## config.mk

```make
export PLATFORM = ihp-sg13g2
export DESIGN_NAME = mux_scan_ctrl
export DESIGN_NICKNAME = d
export VERILOG_FILES = /design/src/rtl/mux_scan_pkg.sv /design/src/rtl/mux_scan_ctrl_dwell_timer.sv /design/src/rtl/mux_scan_ctrl.sv
export SDC_FILE = /design/constraint.sdc
export NUM_CORES = 1
export LEC_CHECK = 0
export BUFFER_PORTS_ARGS = -buffer_cell sg13g2_buf_2
export CAP_MARGIN = 20
export CORE_ASPECT_RATIO = 0.8
export CORE_MARGIN = 20
export CORE_UTILIZATION = 30
export CTS_BUF_LIST = sg13g2_buf_8
export DETAILED_ROUTE_END_ITERATION = 16
export GPL_ROUTABILITY_DRIVEN = 1
export HOLD_SLACK_MARGIN = 0.03
export PLACE_DENSITY_LB_ADDON = 0.15
export SYNTH_ARGS = -nofsm -noshare
export SYNTH_HDL_FRONTEND = slang
export SYNTH_SLANG_ARGS = --single-unit
```

## constraint.sdc

```tcl
create_clock -name clk -period 2.7 [get_ports clk]
set_input_delay 0.27 -clock clk [delete_from_list [all_inputs] [get_ports clk]]
set_output_delay 0.27 -clock clk [all_outputs]
set_load 0.005 [all_outputs]
```

## src/rtl/mux_scan_pkg.sv

```systemverilog
// Shared types and defaults for the mux scan controller.
package mux_scan_pkg;

  typedef enum logic {IDLE = 1'b0, SCAN = 1'b1} state_t;

  localparam int N_CH_DEF  = 7;
  localparam int SEL_W_DEF = 3;
  localparam int DWELL_DEF = 4;

  // Dwell counter width; a 1-cycle dwell still needs a 1-bit counter.
  function automatic int dwell_cnt_w(input int dwell);
    return (dwell > 1) ? $clog2(dwell) : 1;
  endfunction

endpackage

```

## src/rtl/mux_scan_ctrl_dwell_timer.sv

```systemverilog
// Counts cycles spent on one channel; last flags the dwell-final cycle.
module dwell_timer
  import mux_scan_pkg::*;
#(
  parameter int DWELL = DWELL_DEF
) (
  input  logic clk,
  input  logic rst_n,
  input  logic clear,
  input  logic en,
  output logic last
);

  localparam int CW = dwell_cnt_w(DWELL);
  localparam logic [CW-1:0] LAST_V = CW'(DWELL - 1);

  logic [CW-1:0] cnt;

  always_ff @(posedge clk or negedge rst_n) begin
    if (!rst_n) begin
      cnt <= '0;
    end else if (clear) begin
      cnt <= '0;
    end else if (en) begin
      cnt <= last ? '0 : cnt + CW'(1);
    end
  end

  assign last = (cnt == LAST_V);

endmodule

```

## src/rtl/mux_scan_ctrl.sv

```systemverilog
// Steps the mux select over all channels, samples y at each dwell end and
// publishes one snapshot per scan over a valid/ready output.
module mux_scan_ctrl
  import mux_scan_pkg::*;
#(
  parameter int N_CH  = N_CH_DEF,
  parameter int SEL_W = SEL_W_DEF,
  parameter int DWELL = DWELL_DEF
) (
  input  logic             clk,
  input  logic             rst_n,
  input  logic             start,
  input  logic             cont,
  output logic [SEL_W-1:0] sel,
  input  logic             y,
  output logic [N_CH-1:0]  snap,
  output logic             snap_valid,
  input  logic             snap_ready,
  output logic             busy,
  output logic             overrun,
  output state_t           state_dbg
);

  // Handshake: snap is transferred on any edge with snap_valid && snap_ready;
  // snap and snap_valid hold while snap_ready is low, and a new load on the
  // transfer edge replaces the data and keeps snap_valid high.

  state_t          state, state_nxt;
  logic            last;
  logic            capture, sel_last, scan_end, load;
  logic [N_CH-1:0] shadow, candidate;

  assign capture  = (state == SCAN) && last;
  assign sel_last = (sel == SEL_W'(N_CH - 1));
  assign scan_end = capture && sel_last;
  assign load     = scan_end && (!snap_valid || snap_ready);
  assign busy     = (state == SCAN);
  assign state_dbg = state;

  dwell_timer #(.DWELL(DWELL)) u_dwell (
    .clk   (clk),
    .rst_n (rst_n),
    .clear (state == IDLE),
    .en    (state == SCAN),
    .last  (last)
  );

  always_ff @(posedge clk or negedge rst_n) begin
    if (!rst_n) state <= IDLE;
    else        state <= state_nxt;
  end

  always_comb begin
    state_nxt = state;
    case (state)
      IDLE: if (start) state_nxt = SCAN;
      SCAN: if (scan_end && !cont) state_nxt = IDLE;
      default: state_nxt = IDLE;
    endcase
  end

  // The final channel goes straight into the snapshot, bypassing shadow.
  always_comb begin
    candidate = shadow;
    candidate[N_CH-1] = y;
  end

  always_ff @(posedge clk or negedge rst_n) begin
    if (!rst_n) begin
      sel    <= '0;
      shadow <= '0;
    end else if (state == IDLE) begin
      sel <= '0;
    end else if (capture) begin
      shadow[sel] <= y;
      sel         <= sel_last ? '0 : sel + SEL_W'(1);
    end
  end

  always_ff @(posedge clk or negedge rst_n) begin
    if (!rst_n) begin
      snap       <= '0;
      snap_valid <= 1'b0;
      overrun    <= 1'b0;
    end else begin
      if (load) begin
        snap       <= candidate;
        snap_valid <= 1'b1;
      end else if (snap_valid && snap_ready) begin
        snap_valid <= 1'b0;
      end
      if (state == IDLE && start)      overrun <= 1'b0;
      else if (scan_end && !load)      overrun <= 1'b1;
    end
  end

endmodule

```

# After elaboration in Yosys (flattened, before gate mapping)
# Index checks and enable logic that the tools add are counted.
# Widths: inputs -> output; s select.
[totals]
regBits = 22
latchBits = 0
mem_bits_rw = 0
romBits = 0
in_bits = 6
output_inout_bits = 14
n_memories = 0
[op_classes]
add_sub_neg = 2
mul = 0
n_div = 0
order_cmp = 2
n_eq_ne = 3
shift = 0
n_mux = 15
n_bitwise = 1
n_reduce_logical = 15
[op_table]
columns = ["cell", "count"]
rows = [
  ["$mux 3", 3],
  ["$logic_and 1x1->1", 8],
  ["$bwmux 7", 1],
  ["$mux 1", 7],
  ["$lt 3x4->1 const B", 1],
  ["$mux 2", 2],
  ["$reduce_bool 2->1", 2],
  ["$add 3x1->3 const B", 1],
  ["$demux 1 s3", 1],
  ["$eq 3x3->1 const B", 1],
  ["$ge 3x1->1 const B", 1],
  ["$logic_not 1->1", 3],
  ["$add 2x1->2 const B", 1],
  ["$eq 2x2->1 const B", 1],
  ["$ne 2x1->1 const B", 1],
  ["$pmux 1 s2", 1],
  ["$reduce_and 2->1", 1],
  ["$logic_or 1x1->1", 1],
  ["$not 1->1", 1],
]

# Logic depth before layout (Yosys ltp)
# Gate-level depths: netlist (run 1).
[logic_depth]
word_depth = 8
mapped_depth = 4
ltp_nobuf = 3

# Cells and area by module
# From an unflattened synthesis (run 1), not the netlist that was laid out.
[hier_totals]
hier_cells = 78
hier_area_um2 = 1701.8
[modules_own_cells]
columns = ["mod", "n_inst", "cells_each", "area_each_um2", "seq_area_each_um2"]
rows = [
  ["mux_scan_ctrl", 1, 69, 1527.6, 930.8],
  ["dwell_timer", 1, 9, 174.2, 98.0],
]

# Worst setup path after synthesis (run 1)
# Ideal clock, no wire load.
[synth_timing]
kind = "register to register"
from = "reg sel[1]"
to = "reg snap[2]"
arrival_time_ns = 0.866
required_time_ns = 2.578
setup_slack_ns = 1.712
stages_incl_launch_ff = 5
path_buffers = 1
period_less_slack_ns = 0.988
path_cell_list = "dfrbpq_1 > buf_8 > nand4_1 > nor3_2 > mux2_1"
[synth_between]
elab_chain_cells = 3
[synth_lines]
columns = ["item", "line", "source"]
rows = [
  ["start: declaration", "mux_scan_ctrl.sv:14", "output logic [SEL_W-1:0] sel,"],
  ["start signal: assignment", "mux_scan_ctrl.sv:76", "sel <= sel_last ? '0 : sel + SEL_W'(1);"],
  ["$eq 3x3->1", "mux_scan_ctrl.sv:34", "assign sel_last = (sel == SEL_W'(N_CH - 1));"],
  ["$logic_and 1x1->1", "mux_scan_ctrl.sv:35", "assign scan_end = capture && sel_last;"],
  ["$logic_and 1x1->1", "mux_scan_ctrl.sv:36", "assign load = scan_end && (!snap_valid || snap_ready);"],
  ["end signal: assignment", "mux_scan_ctrl.sv:87", "snap <= candidate;"],
  ["end: declaration", "mux_scan_ctrl.sv:16", "output logic [N_CH-1:0] snap,"],
]
# No other way between the ends.
# A chain may end at the register's enable or synchronous reset.

# Worst setup path after layout (run 1)
[layout_timing]
from = "reg u_dwell.cnt[0]"
to = "reg snap[2]"
[layout_between]
elab_chain_cells = 4
[layout_lines]
columns = ["item", "line", "source"]
rows = [
  ["start: declaration", "mux_scan_ctrl_dwell_timer.sv:17", "logic [CW-1:0] cnt;"],
  ["start signal: assignment", "mux_scan_ctrl_dwell_timer.sv:25", "cnt <= last ? '0 : cnt + CW'(1);"],
  ["$eq 2x2->1", "mux_scan_ctrl_dwell_timer.sv:29", "assign last = (cnt == LAST_V);"],
  ["$logic_and 1x1->1", "mux_scan_ctrl.sv:33", "assign capture = (state == SCAN) && last;"],
  ["$logic_and 1x1->1", "mux_scan_ctrl.sv:35", ""],
  ["$logic_and 1x1->1", "mux_scan_ctrl.sv:36", ""],
]
# No other way between the ends.

==> results of run 1 <==
## state kept, by name, indices dropped and copies added (netlist names)
signal       flops
shadow           6
u_dwell.cnt      2
busy             1
snap_valid       1
sel              3
overrun          1
snap             7
## power by group
part / total (mW) / switching [mW] / internal, mW
logic: 0.244 / 0.104 / 0.140
registers: 0.657 / 0.0565 / 0.600
clock network: 0.221 / 0.0811 / 0.140
## cell families (layout without fill, tap and decap cells)
kind of cell,count (synthesis),in the layout,share of synthesized area [%]
and+or+nand+nor,27,27,15.3
DFF,21,21,61.8
muxes,14,14,15.3
AOI/OAI and AO/OA,6,6,3.60
buffers and inverters,6,36,3.16
xor gates and xnor gates,1,1,0.872
## stage by stage
step / std cells / util [%] / setup slack, ps / total power, mW / hold slack, ps
after floorplan: 75 / - / 1710 / 0.818 / 276
after global placement: 97 / 36.7 / 1610 / 0.912 / 283
after detailed placement: 97 / 36.7 / 1580 / 0.912 / 307
after CTS: 105 / 39.3 / 1570 / 1.13 / 290
after global routing: 105 / 39.3 / 1480 / 1.19 / 298
final: 105 / 39.3 / 1590 / 1.12 / 292
## final timing paths
check / start / to / slack [ps] / cells after the start
worst max-delay path: u_dwell.cnt[0] / snap[2] / 1590 / 3
worst min-delay path: start / overrun / 290 / 2
worst max register to register: u_dwell.cnt[0] / snap[2] / 1590 / 3
worst min register to register: overrun / overrun / 300 / 2
max in group asynchronous: rst_n / overrun / 2030 / 2
min in group asynchronous: rst_n / shadow[4] / 350 / 1
## area by class of cell
class	count	area share, %
Clock buffer	5	5.97
Multi-Input combinational cell	48	29.5
Inverter	4	1.10
Sequential cell	21	52.1
Clock inverter	3	0.826
Timing Repair Buffer	24	10.6
## synth_stat cells
library cell   n
dfrbpq_1      21
mux2_1        14
nand2_1        6
inv_1          4
a21oi_1        3
nand3_1        3
nor2_1         3
nor2b_1        3
nor3_1         3
nand4_1        2
nor4_1         2
a21o_1         1
a22oi_1        1
and2_1         1
and4_1         1
buf_1          1
buf_8          1
nand2b_1       1
nor3_2         1
o21ai_1        1
or3_2          1
xnor2_1        1
## per-layer routing
metal   part of all wire, %  wire length (um)
Metal4                    0                 0
Metal3                   52              1420
Metal5                    0                 0
Metal2                   48              1330
==> results, run 1 <==
- The number of hold violations in the final report is 0.
- Port buffering added 19 buffers.
- Sequential cells were found to cover 61.8% of the synthesized design area.
- The worst hold path class is in -> reg.
- After floorplanning, the core was divided into 16 placement rows.
- On the critical path the largest part of the delay comes from simple AND/OR/NAND/NOR gates.
- After detailed routing, the number of remaining DRC violations is 0.
- The cell area that synthesis handed to floorplanning was ~0.0017 mm2.
- The relative slew slack is a little under 90%.
- The run finished with clean final reports.
- The H-tree generated during clock tree synthesis spans 2 levels.
- The fraction of layout cells with a size suffix above 1 is 24.8%.
- The number of nets at the end of the flow is 110.
- For the worst setup path, the data required time is 2720 ps.
- The maximum resistive drop on vdd is between 0.002 and 0.0025 V.
- Across the whole layout, storage elements account for 0.00103 mm2.
- Setup violations remaining at the end of the flow were counted as 0.
- The overall routing resource usage is ~3.1%.
- The total congestion overflow is 0.
- The number of antenna violations at the first check in global routing is 0.
- In this run the static leakage power is a little under 200 nW.
- By area the synthesized netlist is led by dfrbpq_1 62%, mux2_1 15%, nand2_1 2.6%.
- Routability-driven placement finished with a final weighted congestion of slightly above 0.5.
- The worst setup path is of the reg -> reg kind.
- The detailed router finished its first iteration with 44 violations.
- The worst setup path is captured at a flip-flop.
- The Metal3 usage in global routing is between 5 and 6%.
- The CTS sink count is 21.
- The final standard cell area without fillers is 0.00198 mm2.
- The number of global-route vias before repair is 650.
- The minimum clock period is roughly 1100 ps.
- Timing would allow up to approximately 0.9 GHz.
- The number of max-cap violations is 0.
- In the layout the commonest cells are 21 x dfrbpq_1, 19 x buf_2, 14 x mux2_1.
- Each instance of the synthesized netlist takes up on average between 20 and 25 um2.
- The worst path buffer plus inverter count is 0.
- STA classifies the critical path startpoint as a flip-flop.
- On the critical path, the stage with the largest delay is an instance of nor3_2.
- The final wirelength is roughly 2.7 mm.
- The most utilized layer in the global route result is Metal2.
- For this run, global-route usage on Metal2 was measured as about 6.7%.
- The peak fanout along the critical path is 8.
- Relative to the synthesized area, the layout overhead comes to 18.8%.
- For this block, the via count after detailed routing is 587.
- The length of the first detailed-routing pass in iterations is 2.
- The synthesized netlist contains 22 unique library cells.
- For this run, the number of Yosys warnings is 1.
- The half-perimeter wire length after placement is roughly 2.1 mm.
- After synthesis, the largest area contributor takes up 61.8% of total cell area.
- The longest clock path from root to sink contains 2 buffers.
- The floorplan core area is 0.00502 mm2.
- The maximum single-stage delay on the critical path is 320 ps.
- After clock tree synthesis, the repair step resized 0 gates.
- After synthesis the netlist holds a flip-flop and latch count of 21.
- The initial core utilization is approximately a third.
- CTS placed an instance of buf_8 at the clock tree root.
- The first global-routing pass estimated between 4 and 5 mm of wire.
- The pin count of the biggest net entering global routing is 9.
- During I/O placement, the number of pins put on the boundary was 20.
- Setup repair after global routing left no endpoint under its margin.
- Leaving out fill and tap cells, the most frequent cell in the layout is dfrbpq_1.
- The cell taking the most area after synthesis is dfrbpq_1.
- During tapcell insertion the tool placed 0 well taps.
- The number of nets handed over by synthesis was slightly above 80.
- The floorplan step set the die width to around 120 um.
- The number of antenna diodes in the final layout is 0.
- The number of hold buffers added after CTS is 0.
- The detail route stage leaves a number of antenna-violating nets equal to 0.
- The data arrival at the endpoint of the critical path is ~1100 ps.
- For the final routed database, the setup TNS stands at 0 ps.
- The y dimension of the die is 107 um.
- The number of max-fanout violations in the final report was 0.
- The clock latency on the worst-skew pair is ~140 ps.
- In the final layout, the multi-input gates occupy between 500 and 600 um2.
- The layout has 329 filler cells.
- TritonCTS built the clock tree.
- On the final layout, the worst clock skew is around 3.8 ps.
- The number of setup buffers added after CTS is 0.
- The CTS clock-pin slew for the worst setup and hold paths is 30 ps.
- The average vias per placed instance is 5.59.
- The final period utilization is about two fifths.
- The total power per unit cell area is roughly 570 mW/mm2.
- The die covers 0.0131 mm2.
- The critical path goes through nand4_1 > nor3_2 > mux2_1.
- The global-route track usage on Metal4 is 0%.
- Counting every instance in the synthesized netlist gives 75.
- The routed length per placed instance is between 20 and 30 um.
- After detailed placement, the total cell area comes to 0.00184 mm2.
- The number of pins with negative max-slew slack in the final report is 0.
- For the pin with the worst max-slew slack, the measured transition is approximately 330 ps.
- The TritonCTS buffer count is 5.
(Power assumes the default switching activity.)
==> run 2, diff against run 1 <==
Clock period 2.7 ns to 1.1 ns, I/O delays scaled along.
==> run 2 against run 1 <==
  * Final area increased by 1.7%
  * Die area is the same
  * Wire length up 0.87%
  * Utilization rose by 0.65 points
  * Combinational power grew to 2.6 times the previous value
  * Global-route usage up 0.20 points
  * Register-to-register slack worse by 1500 ps
  * First-iteration DRC count decreased by 34%
  * Setup slack got worse by 1500 ps
  * Clock power is 140% higher
==> results, run 2 (same netlist as run 1, synthesis figures left out) <==
- The number of setup violations in the final report was 0 (unchanged).
- The buffer depth of the longest clock path is 2 (unchanged).
- The half-perimeter wire length after placement is 2.16 mm (was 2.11 mm).
- The routability congestion estimate from global placement came to 0.506 (was 0.508).
- Most frequent cells in the layout: 21 x dfrbpq_1, 21 x buf_2, 14 x mux2_1 (was 21 x dfrbpq_1, 19 x buf_2, 14 x mux2_1).
- The number of gates resized after CTS came to 0 (unchanged).
- The final period utilization was 90.3% (was 41.1%).
- The average vias per placed instance is 5.85 (was 5.59).
- The critical path data required time is 1120 ps (was 2720 ps).
- The length of the first detailed-routing pass in iterations is 3 (was 2).
- The synthesis-to-finish area growth is 20.7% (was 18.8%).
- The clock latency on the worst-skew pair is 140 ps (about the same).
- The peak clock frequency supported by timing is 1.01 GHz (was 0.901 GHz).
- Ordered list of cells on the worst path: nand4_1 > nor3_2 > buf_2 > mux2_1 (was nand4_1 > nor3_2 > mux2_1).
- The placement-stage cell area was 0.00187 mm2 (was 0.00184 mm2).
- The clock tree from TritonCTS is built (unchanged).
- The TritonCTS buffer count is 5 (unchanged).
- The final worst hold slack was 127 ps (was 292 ps).
- The number of nets at the end of the flow came to 114 (was 110).
- The final wirelength is 2.77 mm (was 2.75 mm).
- The number of max-fanout violations in the final report is 0 (unchanged).
- The worst hold path class is in -> reg (unchanged).
- The number of antenna violations at the first check in global routing is 0 (unchanged).
- The switching power share of the total came to 21.4% (was 21.6%).
- The transition time at the pin with the least slew margin came to 212 ps (was 330 ps).
- The number of setup buffers added after CTS is 0 (unchanged).
- The number of max-cap violations is 0 (unchanged).
- The y dimension of the die is 107 um (unchanged).
- The level count of the clock H-tree came to 2 (unchanged).
- The violation count after the first detailed-routing iteration is 29 (was 44).
- The startpoint of the worst register-to-register path was busy (was u_dwell.cnt[0]).
- The pin count of the biggest net entering global routing is 9 (unchanged).
- Largest regs: snap (7), shadow (6), sel (3) (unchanged).
- The number of flip-flops in the largest register is 7 (unchanged).
- The fraction of layout cells with a size suffix above 1 is 25.7% (was 24.8%).
- The fraction of power consumed by sequential logic was 57.7% (was 58.5%).
- The number of DRC violations after detailed routing is 0 (unchanged).
- The routed length per placed instance is 25.4 um (was 26.1 um).
- The combinational fraction of design power came to 22.8% (was 21.7%).
- The maximum resistive drop on vdd was 0.00784 V (was 0.00221 V).
- The post-detailed-route count of antenna-violating nets came to 0 (unchanged).
- The die area is 0.0131 mm2 (unchanged).
- The CTS sink count is 21 (unchanged).
- The kind of end point of the critical path was a flip-flop (unchanged).
- The total power per unit cell area was 1370 mW/mm2 (was 568 mW/mm2).
- The number of hold buffers added after CTS came to 0 (unchanged).
- The overall die width is 123 um (unchanged).
- The number of port buffers is 19 (unchanged).
- The design internal power is 2.16 mW (was 879 uW).
- The final standard cell area without fillers is 0.00201 mm2 (was 0.00198 mm2).
- Run status: finished, final reports clean (unchanged).
- Setup repair after global routing missed its margin: false (unchanged).
- The CTS root buffer is buf_8 (unchanged).
- The launch point of the worst hold path is start (unchanged).
- The initial core utilization came to 33.1% (unchanged).
- The summed negative setup slack over all endpoints is 0 ps (unchanged).
- The wire length of the first global-routing pass is 4.59 mm (was 4.33 mm).
- The well tap count is 0 (unchanged).
- The clock skew after layout was 1.32 ps (was 3.83 ps).
- The share of total power in the clock network is 19.5% (was 19.7%).
- The critical path launch point type is a flip-flop (unchanged).
- The wire length on Metal2 was 1.25 mm (was 1.33 mm).
- The maximum single-stage delay on the critical path came to 240 ps (was 320 ps).
- The number of rows created at floorplan came to 16 (unchanged).
- The total congestion overflow is 0 (unchanged).
- The data arrival at the endpoint of the critical path is 1020 ps (was 1130 ps).
- The CTS clock-pin slew for the worst setup and hold paths was 30 ps (about the same).
- The power spent charging and discharging nets is 589 uW (was 242 uW).
- The peak fanout along the critical path is 7 (was 8).
- The number of global-route vias before repair was 754 (was 650).
- The number of hold violations in the final report came to 0 (unchanged).
- The number of pins with negative max-slew slack in the final report is 0 (unchanged).
- The worst setup path category is reg -> reg (unchanged).
- The number of I/O pins is 20 (unchanged).
- The post-placement setup slack is 94.0 ps (was 1580 ps).
- The antenna cell count came to 0 (unchanged).
- The launching instance or port of the critical path is busy (was u_dwell.cnt[0]).
- The total number of vias was 638 (was 587).
- The slowest cell on the critical path was dfrbpq_1 (was nor3_2).
- The minimum clock period is 993 ps (was 1110 ps).
- The floorplan core area is 0.00502 mm2 (unchanged).
- The overall routing resource usage is 3.33% (was 3.14%).
- The register with the most flip-flops is snap (unchanged).
- The total length of routed Metal4 wires came to 25 um (was 0 um).
- The static leakage is 199 nW (was 197 nW).
- The final worst-path setup slack was 107 ps (was 1590 ps).
- The highest layer used for signal routing is Metal4 (was Metal3).
- The total length of routed Metal3 wires is 1.50 mm (was 1.42 mm).
- The relative slew slack came to 91.5% (was 86.8%).
run 2: worst max-delay path: cells and delay by family, from the launching register on:
kind          cells  cell delay [ps]
buf+inv           1              160
simple gates      2              290
mux               1              180
flops             1              240
run 2: per-stage QoR:
stage / util, % / total power [mW] / cells
global placement: 37.3 / 2.23 / 101
global route: 40.0 / 2.91 / 109
finish: 40.0 / 2.75 / 109
floorplan: - / 2.01 / 75
CTS: 40.0 / 2.79 / 109
detailed placement: 37.3 / 2.24 / 101
run 2: power by group through the flow:
stage / sequential (mW) / combinational [mW] / clock [mW]
final: 1.59 / 0.626 / 0.536
after global routing: 1.62 / 0.702 / 0.590
after CTS: 1.59 / 0.639 / 0.556
after detailed placement: 1.60 / 0.636 / 0
after global placement: 1.60 / 0.636 / 0
after floorplan: 1.62 / 0.389 / 0
run 2: final timing paths:
check                                  end  slack (ps)  cells past startpoint
worst min register to register     overrun         300                      2
min in group asynchronous       snap_valid         200                      1
worst max-delay path               snap[2]         110                      4
worst max register to register     snap[2]         110                      4
max in group asynchronous          snap[6]         620                      2
worst min-delay path               overrun         130                      2
run 2: cell type report:
cell class	count	area (um2)
Fill cell	311	3010
Sequential cell	21	1030
Multi-Input combinational cell	48	582
Timing Repair Buffer	28	241
Clock buffer	5	118
Inverter	4	21.8
Clock inverter	3	16.3
run 2: per-layer routing:
| layer | GRT usage, % | vias up |
|---|---|---|
| Metal1 | - | 347 |
| Metal2 | 7.43 | 287 |
| Metal3 | 6.07 | 4 |
| Metal4 | 0 | 0 |
| Metal5 | 0 | - |
==> run 3, diff against run 2 <==
Settings changed: CORE_ASPECT_RATIO 0.8 to not set.
==> run 3 against run 2 <==
  * Setup slack lost 26 ps
  * Sequential power is essentially flat
  * Largest cell class unchanged
  * Clock power grew 3%
  * Via count grew 0.47%
  * Utilization shrank 0.17 points
  * Critical path type unchanged
  * Critical path depth is the same
  * Highest routed layer unchanged
  * Critical endpoint is now snap[4]
  * Maximum frequency shrank 2.6%
==> results, run 3 (same netlist as run 1, synthesis figures left out) <==
- Run status: finished, final reports clean (unchanged).
- The combinational fraction of design power is 22.1% (was 22.8%).
- The worst setup path category is reg -> reg (unchanged).
- The number of max-cap violations is 0 (unchanged).
- The endpoint of the worst register-to-register path is snap[4] (was snap[2]).
- The CTS clock-pin slew for the worst setup and hold paths came to 30 ps (about the same).
- The CTS sink count is 21 (unchanged).
- The kind of cell adding the most delay to the critical path was simple AND/OR/NAND/NOR gates (unchanged).
- The total length of routed Metal4 wires is 2 um (was 25 um).
- The length of the first detailed-routing pass in iterations came to 4 (was 3).
- The initial core utilization was 33.1% (about the same).
- The transition time at the pin with the least slew margin came to 173 ps (was 212 ps).
- The number of max-fanout violations in the final report was 0 (unchanged).
- The share of total power in the clock network came to 20.0% (was 19.5%).
- The routed length per placed instance is 26.1 um (was 25.4 um).
- The static leakage came to 198 nW (was 199 nW).
- The peak clock frequency supported by timing is 0.981 GHz (was 1.01 GHz).
- The depth of the worst register-to-register path is 4 (unchanged).
- The minimum clock period came to 1020 ps (was 993 ps).
- The number of gates resized after CTS is 0 (unchanged).
- Setup repair after global routing missed its margin: false (unchanged).
- The clock skew after layout is 4.14 ps (was 1.32 ps).
- The final worst-path setup slack came to 80.9 ps (was 107 ps).
- The depth of the worst hold-timing path is 2 (unchanged).
- The well tap count is 0 (unchanged).
- The clock tree from TritonCTS is built (unchanged).
- The number of flip-flops in the largest register is 7 (unchanged).
- The total length of routed Metal3 wires was 1.29 mm (was 1.50 mm).
- The number of antenna violations at the first check in global routing is 0 (unchanged).
- The maximum single-stage delay on the critical path is 240 ps (about the same).
- The wire length on Metal2 was 1.52 mm (was 1.25 mm).
- The overall die width is 114 um (was 123 um).
- The level count of the clock H-tree is 2 (unchanged).
- The total power per unit cell area is 1380 mW/mm2 (was 1370 mW/mm2).
- The number of pins with negative max-slew slack in the final report is 0 (unchanged).
- The TritonCTS buffer count is 5 (unchanged).
- The overall routing resource usage is 3.38% (was 3.33%).
- The CTS root buffer was buf_8 (unchanged).
- The number of global-route vias before repair is 722 (was 754).
- The fraction of layout cells with a size suffix above 1 is 26.9% (was 25.7%).
- The floorplan core area came to 0.00503 mm2 (was 0.00502 mm2).
- The capture endpoint of the worst hold path is overrun (unchanged).
- The switching power share of the total is 21.7% (was 21.4%).
- The critical path data required time was 1120 ps (about the same).
- The fraction of power consumed by sequential logic is 57.9% (was 57.7%).
- The relative slew slack is 93.1% (was 91.5%).
- The pin count of the biggest net entering global routing is 9 (unchanged).
- The post-detailed-route count of antenna-violating nets is 0 (unchanged).
- The launch point of the worst hold path is start (unchanged).
- The wire length of the first global-routing pass is 4.54 mm (was 4.59 mm).
- The buffer depth of the longest clock path was 2 (unchanged).
- The violation count after the first detailed-routing iteration was 36 (was 29).
- The total power is 2.75 mW (about the same).
- The number of I/O pins is 20 (unchanged).
- The antenna cell count was 0 (unchanged).
- The data arrival at the endpoint of the critical path was 1040 ps (was 1020 ps).
- The number of hold violations in the final report is 0 (unchanged).
- The number of setup violations in the final report is 0 (unchanged).
- Most frequent cells in the layout: 22 x buf_2, 21 x dfrbpq_1, 14 x mux2_1 (was 21 x dfrbpq_1, 21 x buf_2, 14 x mux2_1).
- The average vias per placed instance is 5.94 (was 5.85).
- The power spent charging and discharging nets is 597 uW (was 589 uW).
- Ordered list of cells on the worst path: nand4_1 > nor3_2 > buf_2 > mux2_1 (unchanged).
- The final period utilization is 92.6% (was 90.3%).
- The number of rows created at floorplan is 18 (was 16).
- The number of setup buffers added after CTS was 0 (unchanged).
- Largest regs: snap (7), shadow (6), sel (3) (unchanged).
- The peak fanout along the critical path was 7 (unchanged).
- The final wirelength is 2.82 mm (was 2.77 mm).
- The startpoint of the worst register-to-register path is u_dwell.cnt[1] (was busy).
- The number of port buffers is 19 (unchanged).
- The maximum resistive drop on vdd came to 0.00698 V (was 0.00784 V).
- The core occupancy in the finished layout is 39.8% (was 40.0%).
- The die area is 0.0131 mm2 (about the same).
- The number of nets at the end of the flow is 113 (was 114).
- The worst path buffer plus inverter count was 1 (unchanged).
- The most common cell after layout, fill and taps aside is buf_2.
- The number of hold buffers added after CTS came to 0 (unchanged).
- The clock latency on the worst-skew pair is 140 ps (about the same).
- The routability congestion estimate from global placement is 0.493 (was 0.506).
- The post-placement setup slack came to 83.0 ps (was 94.0 ps).
- The setup slack on the worst flop-to-flop path is 80 ps (was 110 ps).
- The summed negative setup slack over all endpoints is 0 ps (unchanged).
- The register with the most flip-flops was snap (unchanged).
- The worst hold path class is in -> reg (unchanged).
- The kind of end point of the critical path was a flip-flop (unchanged).
- The half-perimeter wire length after placement was 2.16 mm (about the same).
- The total congestion overflow is 0 (unchanged).
- The synthesis-to-finish area growth came to 20.4% (was 20.7%).
- The critical path launch point type is a flip-flop (unchanged).
- The design internal power is 2.16 mW (about the same).
- The number of fillers in the final layout is 325 (was 311).
- The y dimension of the die is 114 um (was 107 um).
- The number of DRC violations after detailed routing is 0 (unchanged).
- The slowest cell on the critical path was dfrbpq_1 (unchanged).
- The total number of vias came to 641 (was 638).
-- run 3: changes by cell type in the layout (fill, tap and decap cells not counted) --
cell / change
buf_1: -2
buf_2: +1
-- run 3: how the worst max path moves through the flow --
stage	to	start	cells after the start
6_report	snap[4]	u_dwell.cnt[1]	4
5_1_grt	snap[4]	u_dwell.cnt[1]	4
4_1_cts	snap[4]	u_dwell.cnt[1]	4
3_5_place_dp	snap[1]	u_dwell.cnt[1]	4
3_3_place_gp	snap[6]	u_dwell.cnt[1]	4
2_1_floorplan	snap[2]	sel[1]	4
-- run 3: per-layer routing --
metal | up-vias | track usage, % | share of wire, %
Metal3 | 2 | 5.51 | 46
Metal5 | - | 0 | 0
Metal4 | 0 | 0 | 0.071
Metal2 | 293 | 8.33 | 54
Metal1 | 346 | - | -
-- run 3: stage by stage --
step / area, um2 / cells / hold slack (ps)
floorplan: 1660 / 75 / 193
global placement: 1870 / 100 / 268
detailed placement: 1870 / 100 / 279
CTS: 2000 / 108 / 122
global route: 2000 / 108 / 125
finish: 2000 / 108 / 124
-- run 3: area by class of cell --
class                           instances  area, um2  share of cell area (%)
Sequential cell                        21       1030                    51.4
Multi-Input combinational cell         48        582                    29.1
Timing Repair Buffer                   27        236                    11.8
Clock buffer                            5        118                    5.89
Inverter                                4       21.8                    1.09
Clock inverter                          3       16.3                   0.815
-- run 3: power by group through the flow --
stage               clock [mW]  combinational [mW]  sequential, mW
floorplan                    0               0.389            1.62
global placement             0               0.622            1.60
detailed placement           0               0.628            1.61
CTS                      0.562               0.630            1.60
global route             0.593               0.693            1.63
finish                   0.552               0.608            1.59
-- run 3: worst reg2reg max path: stages (launching register included) --
cell and delay, ps:
dfrbpq_1 240, nand4_1 200, nor3_2 120, buf_2 150
mux2_1 180
